[src/rtl/apb_timer_pkg.sv]
// Shared definitions for the APB timer: register offsets, CR/SR bit positions, request struct.
// The optional PWM compare channel is built only when APB_TIMER_PWM_EN is defined.
package apb_timer_pkg;

    // Word offsets, indexed by PADDR[4:2]
    localparam logic [2:0] OFF_CR  = 3'd0;
    localparam logic [2:0] OFF_PSC = 3'd1;
    localparam logic [2:0] OFF_ARR = 3'd2;
    localparam logic [2:0] OFF_CNT = 3'd3;
    localparam logic [2:0] OFF_SR  = 3'd4;
    localparam logic [2:0] OFF_CCR = 3'd5;

    localparam int CR_EN  = 0;
    localparam int CR_CLR = 1;
    localparam int CR_OPM = 2;
    localparam int CR_IE  = 3;
    localparam int SR_UIF = 0;

    typedef struct packed {
        logic        sel;
        logic        enable;
        logic        write;
        logic [2:0]  off;
        logic [31:0] wdata;
    } apb_req_t;

    // CLR is a strobe, never stored
    typedef struct packed {
        logic ie;
        logic opm;
        logic en;
    } cr_t;

    function automatic logic [31:0] cr_pack(cr_t c);
        logic [31:0] r;
        r         = '0;
        r[CR_EN]  = c.en;
        r[CR_OPM] = c.opm;
        r[CR_IE]  = c.ie;
        return r;
    endfunction

endpackage

[src/rtl/timer_core.sv]
// Prescaler, up-counter with auto-reload wrap, update-set pulse and optional PWM compare.
// The ccr/pwm ports exist only when APB_TIMER_PWM_EN is defined.
module timer_core #(
    parameter int WIDTH = 32
) (
    input  logic             clk,
    input  logic             rst,
    input  logic             en,
    input  logic             clr,
    input  logic [WIDTH-1:0] psc,
    input  logic [WIDTH-1:0] arr,
    output logic [WIDTH-1:0] cnt,
    output logic             uif_set
`ifdef APB_TIMER_PWM_EN
    ,
    input  logic [WIDTH-1:0] ccr,
    output logic             pwm
`endif
);

    logic [WIDTH-1:0] psc_cnt;
    logic             tick;
    logic             wrap;

    assign tick    = en && (psc_cnt == psc);
    // >= so an ARR written below the running count still wraps on the next tick
    assign wrap    = tick && (cnt >= arr);
    assign uif_set = wrap && !clr;

    always_ff @(posedge clk) begin
        if (rst) begin
            psc_cnt <= '0;
            cnt     <= '0;
        end else if (clr) begin
            psc_cnt <= '0;
            cnt     <= '0;
        end else if (en) begin
            if (tick) begin
                psc_cnt <= '0;
                cnt     <= wrap ? '0 : cnt + WIDTH'(1);
            end else begin
                psc_cnt <= psc_cnt + WIDTH'(1);
            end
        end
    end

`ifdef APB_TIMER_PWM_EN
    always_ff @(posedge clk) begin
        if (rst) pwm <= 1'b0;
        else     pwm <= en && (cnt < ccr);
    end
`endif

endmodule

[src/rtl/apb_timer_periph.sv]
// APB responder for the timer: one-wait-state handshake, register file, W1C status, read mux.
// Define APB_TIMER_PWM_EN to add the CCR register at 0x14 and the pwm_out port.
module apb_timer_periph
    import apb_timer_pkg::*;
#(
    parameter int WIDTH = 32
) (
    input  logic        PCLK,
    input  logic        PRESET,
    input  logic [31:0] PADDR,
    input  logic [31:0] PWDATA,
    input  logic        PWRITE,
    input  logic        PENABLE,
    input  logic        PSEL,
    output logic [31:0] PRDATA,
    output logic        PREADY,
    output logic        irq
`ifdef APB_TIMER_PWM_EN
    ,
    output logic        pwm_out
`endif
);

    apb_req_t         req;
    cr_t              cr;
    logic [WIDTH-1:0] psc;
    logic [WIDTH-1:0] arr;
    logic [WIDTH-1:0] cnt;
    logic             uif;
    logic             uif_set;
    logic             wait_q;
    logic             commit;
    logic             clr;
    logic [31:0]      rdata;
    logic             unused_bits;

    assign req = '{sel: PSEL, enable: PENABLE, write: PWRITE, off: PADDR[4:2], wdata: PWDATA};
    assign unused_bits = ^{PADDR[31:5], PADDR[1:0]};

    // wait_q marks the second access cycle; PSEL loss clears it, aborting the transfer
    assign PREADY = wait_q && req.sel && req.enable;
    assign commit = PREADY && req.write;
    assign clr    = commit && (req.off == OFF_CR) && req.wdata[CR_CLR];
    assign irq    = uif && cr.ie;

`ifdef APB_TIMER_PWM_EN
    logic [WIDTH-1:0] ccr;

    always_ff @(posedge PCLK) begin
        if (PRESET)                          ccr <= '0;
        else if (commit && req.off == OFF_CCR) ccr <= req.wdata[WIDTH-1:0];
    end
`endif

    timer_core #(.WIDTH(WIDTH)) u_core (
        .clk     (PCLK),
        .rst     (PRESET),
        .en      (cr.en),
        .clr     (clr),
        .psc     (psc),
        .arr     (arr),
        .cnt     (cnt),
        .uif_set (uif_set)
`ifdef APB_TIMER_PWM_EN
        ,
        .ccr     (ccr),
        .pwm     (pwm_out)
`endif
    );

    always_ff @(posedge PCLK) begin
        if (PRESET) begin
            wait_q <= 1'b0;
            cr     <= '0;
            psc    <= '0;
            arr    <= '0;
            uif    <= 1'b0;
        end else begin
            wait_q <= req.sel && req.enable && !wait_q;

            // A CR write wins over the one-shot auto-disable
            if (commit && req.off == OFF_CR) begin
                cr.en  <= req.wdata[CR_EN];
                cr.opm <= req.wdata[CR_OPM];
                cr.ie  <= req.wdata[CR_IE];
            end else if (uif_set && cr.opm) begin
                cr.en  <= 1'b0;
            end

            if (commit && req.off == OFF_PSC) psc <= req.wdata[WIDTH-1:0];
            if (commit && req.off == OFF_ARR) arr <= req.wdata[WIDTH-1:0];

            // Hardware set beats software clear
            if (uif_set)
                uif <= 1'b1;
            else if (commit && req.off == OFF_SR && req.wdata[SR_UIF])
                uif <= 1'b0;
        end
    end

    always_comb begin
        rdata = '0;
        case (req.off)
            OFF_CR:  rdata = cr_pack(cr);
            OFF_PSC: rdata[WIDTH-1:0] = psc;
            OFF_ARR: rdata[WIDTH-1:0] = arr;
            OFF_CNT: rdata[WIDTH-1:0] = cnt;
            OFF_SR:  rdata[SR_UIF] = uif;
`ifdef APB_TIMER_PWM_EN
            OFF_CCR: rdata[WIDTH-1:0] = ccr;
`endif
            default: rdata = '0;
        endcase
    end

    assign PRDATA = PREADY ? rdata : 32'd0;

endmodule

[config.mk]
export PLATFORM = ihp-sg13g2
export DESIGN_NAME = apb_timer_periph
export DESIGN_NICKNAME = d
export VERILOG_FILES = /design/src/rtl/apb_timer_pkg.sv /design/src/rtl/timer_core.sv /design/src/rtl/apb_timer_periph.sv
export SDC_FILE = /design/constraint.sdc
export NUM_CORES = 1
export LEC_CHECK = 0
export ABC_AREA = 1
export BUFFER_PORTS_ARGS = -buffer_cell sg13g2_buf_4
export CAP_MARGIN = 5
export CORE_ASPECT_RATIO = 1.5
export CORE_MARGIN = 30
export CORE_UTILIZATION = 65
export CTS_CLUSTER_SIZE = 7
export DETAILED_ROUTE_END_ITERATION = 7
export MAX_ROUTING_LAYER = Metal4
export PLACE_DENSITY = 0.89
export SYNTH_ARGS = -nofsm -noshare
export SYNTH_HDL_FRONTEND = slang
export SYNTH_HIERARCHICAL = 1
export SYNTH_SLANG_ARGS = --single-unit
[constraint.sdc]
create_clock -name PCLK -period 5.74 [get_ports PCLK]
set_clock_uncertainty 0.1 [all_clocks]
set_input_delay 0.287 -clock PCLK [delete_from_list [all_inputs] [get_ports PCLK]]
set_output_delay 0.287 -clock PCLK [all_outputs]
set_load 0.005 [all_outputs]
==> results.ini <==
[yosys]
synth_cells = 1272
ys_seq_elements = 133
ys_types = 31
synth_warnings = 4
synth.avg_cell_area_um2 = 12.7
syn_area_um2 = 16200
synth_seq_area_share_pct = 40.2

[outcome]
violations = max-fanout violations
outcome = finished, violations left

[layout]
antenna_cells = 0
nets = 1612
final_util_pct = 79.2
area_growth_pct = 20.8
layout-drive-gt1-share_pct = 14.2

[power_and_ir_drop]
p_per_area_nw_per_um2 = 128
p_switching_uw = 398
switching_share_pct = 15.9
p_clk_share_pct = 46.9
p_seq_share_pct = 50.2
comb_power_share_pct = 3.0
vdd_ir_drop_max_uv = 1870
power_leakage_uw = 0.443
p_int_uw = 2110

[timing]
setup_viol = 0
finalCritPeriodShare_pct = 44.4
period_needed_ns = 2.55
max_freq_mhz = 392
rsz0062_at_grt = no
drv_fanout = 1
slew_headroom_pct = 83.8
tightest_slew_ns = 0.406
hold_viol_final = 0
slew_viol_final = 0
setup_tns_ns = 0

[detailed_routing]
drt_wl_total_um = 36200
drtIter0Drc = 781
drc = 0
wl_per_cell_um = 23.4
wl_metal2_um = 19400
vias = 9168
first_pass_iters = 5
vias_per_cell = 5.93
wl_metal4_um = 3830
ant_nets = 0
dr_wl_metal3_um = 13000

[job]
cap_violations = 0

[clock_tree]
cts_tree = built
cts_buffers = 49
cts-root-buf = buf_8
cts_setup_buffers = 0
cts_resized = 0
cts_buffer_depth = 3
cts_htree_levels = 5
numClockSinks = 133
cts.clk_slew.worst_paths_ns = 0.03
insertion_delay_ns = 0.37
hold_buffers = 3

[worst_setup_path]
cp-start-kind = flip-flop
arrival_ns = 2.68
cp.required_ns = 5.87
endpoint_kind = flip-flop
critical_path_class = flip-flop to flip-flop
crit_path_max_fanout = 3

[global_route]
grt_pass1_wl_um = 56800
track_usage_pct = 14.1
grt_pass1_vias = 8598
grt_max_degree = 17
antenna_found_initial = 0
overflow = 0

[floorplanning]
die_w_um = 189
die_h_um = 253
pin_count = 103
die-area_um2 = 47800
nWellTaps = 0
core_um2 = 24700
start_util_pct = 65.5
rows = 51

[hold_path]
hp-class = input pin to flip-flop

[placement]
port_buffers = 73
dp_hpwl_um = 27900
gp_congestion = 0.624

[layout make-up]
type | instances | area (um2)
clock buffers | 49 | 1500
clock inverters | 5 | 27.2
inverters | 175 | 953
multi-input cells | 905 | 7970
tie cells | 133 | 965
flip-flops and latches | 133 | 6520
repair buffers | 146 | 1620
fillers | 1076 | 5150
[logic make-up after synthesis]
kind of cell              after synthesis  share of synthesized area [%]
and+or+nand+nor                       750                           39.6
buffers and inverters                 232                           10.4
AOI/OAI and AO/OA                     135                           7.82
DFF                                   133                           40.2
xor gates and xnor gates               20                           1.79
other                                   2                         0.0896
[final timing paths]
kind | from | end | slack [ns] | depth (start not counted)
worst max-delay path | psc[29] | u_core/cnt[18] | 3.19 | 15
worst min-delay path | PWDATA[0] | cr[0] | 0.02 | 3
worst min register to register | wait_q | wait_q | 0.19 | 1
worst max register to register | psc[29] | u_core/cnt[18] | 3.19 | 15
[cell usage in the layout, fill, tap and decap left out, drive strengths merged]
master         n
a21oi         94
nor2         261
and3           2
buf          192
nand2b        10
a22oi         12
a21o           1
nor2b         48
nor4          19
nor3          52
inv          180
dfrbpq       133
nand4         18
xnor2         12
dlygate4sd3    3
and2           3
o21ai         25
tiehi        133
nand3b         6
a221oi         3
nand3        112
xor2           8
nand2        219
[metrics by stage]
step / total power (uW) / area (um2) / setup WS (ns) / cells / hold WS, ns
after floorplan: 1310 / 17100 / 3.72 / 1403 / 0.135
after global placement: 1340 / 18000 / 3.33 / 1489 / 0.146
after detailed placement: 1340 / 18000 / 3.29 / 1489 / 0.177
after CTS: 2510 / 19600 / 3.24 / 1546 / 0.0193
after global routing: 2570 / 19600 / 2.94 / 1546 / 0.0196
final: 2510 / 19600 / 3.19 / 1546 / 0.0223
[cell usage after synthesis]
master      n  area share, %
nor4_1     18            1.2
a221oi_1    3           0.27
nor3_2      8           0.81
nand2_1   215            9.6
nand2_2     4           0.27
inv_1     175            5.9
dfrbpq_1  133             40
a22oi_1    12           0.80
buf_8      12            1.7
tiehi       2          0.090
o21ai_1    25            1.4
buf_4       2           0.18
a21oi_1    94            5.3
and3_1      2           0.16
nor4_2      1           0.13
buf_2      19            1.1
nand4_1    18            1.2
and2_1      3           0.17
xor2_1      8           0.72
nor2_2     83            5.6
buf_16      2           0.56
buf_1      22           0.99
nand3_1   112            6.3
nand2b_1   10           0.56
nor2_1    178            8.0
nor2b_2     1          0.078
nor2b_1    47            2.6
nor3_1     44            2.5
a21o_1      1          0.078
nand3b_1    6           0.47
xnor2_1    12            1.1
[metal layers]
metal   share of wire, %  vias up  track usage, %
Metal1                 -     4566               -
Metal2                54     4079            27.9
Metal3                36      523            13.0
Metal4                11        0            1.55
Metal5                 0        -               -
[registers in the layout (all words and copies together) (netlist names)]
register	cells
arr	32
cr	3
psc	32
u_core/cnt	32
u_core/psc_cnt	32
uif	1
wait_q	1
[power by group through the flow]
stage | clock network (uW) | registers, uW | logic, uW
2_1_floorplan | 0 | 1270 | 43.5
3_3_place_gp | 0 | 1270 | 67.6
3_5_place_dp | 0 | 1270 | 68.6
4_1_cts | 1180 | 1260 | 70.9
5_1_grt | 1230 | 1260 | 82.4
6_report | 1180 | 1260 | 74.3
[critical path, cell delays in order, from the launching register on]
cell	delay [ns]
dfrbpq_1	0.24
xnor2_1	0.20
nand3_1	0.10
nor4_1	0.19
nand4_1	0.22
nand2b_1	0.18
nor3_1	0.22
nand3_1	0.19
nor2_1	0.16
and3_1	0.18
nand2_1	0.06
inv_1	0.06
nand2_1	0.07
nor2_1	0.10
nor2_1	0.06
nor3_1	0.08
Note: power is estimated with default switching activity, not from simulation.
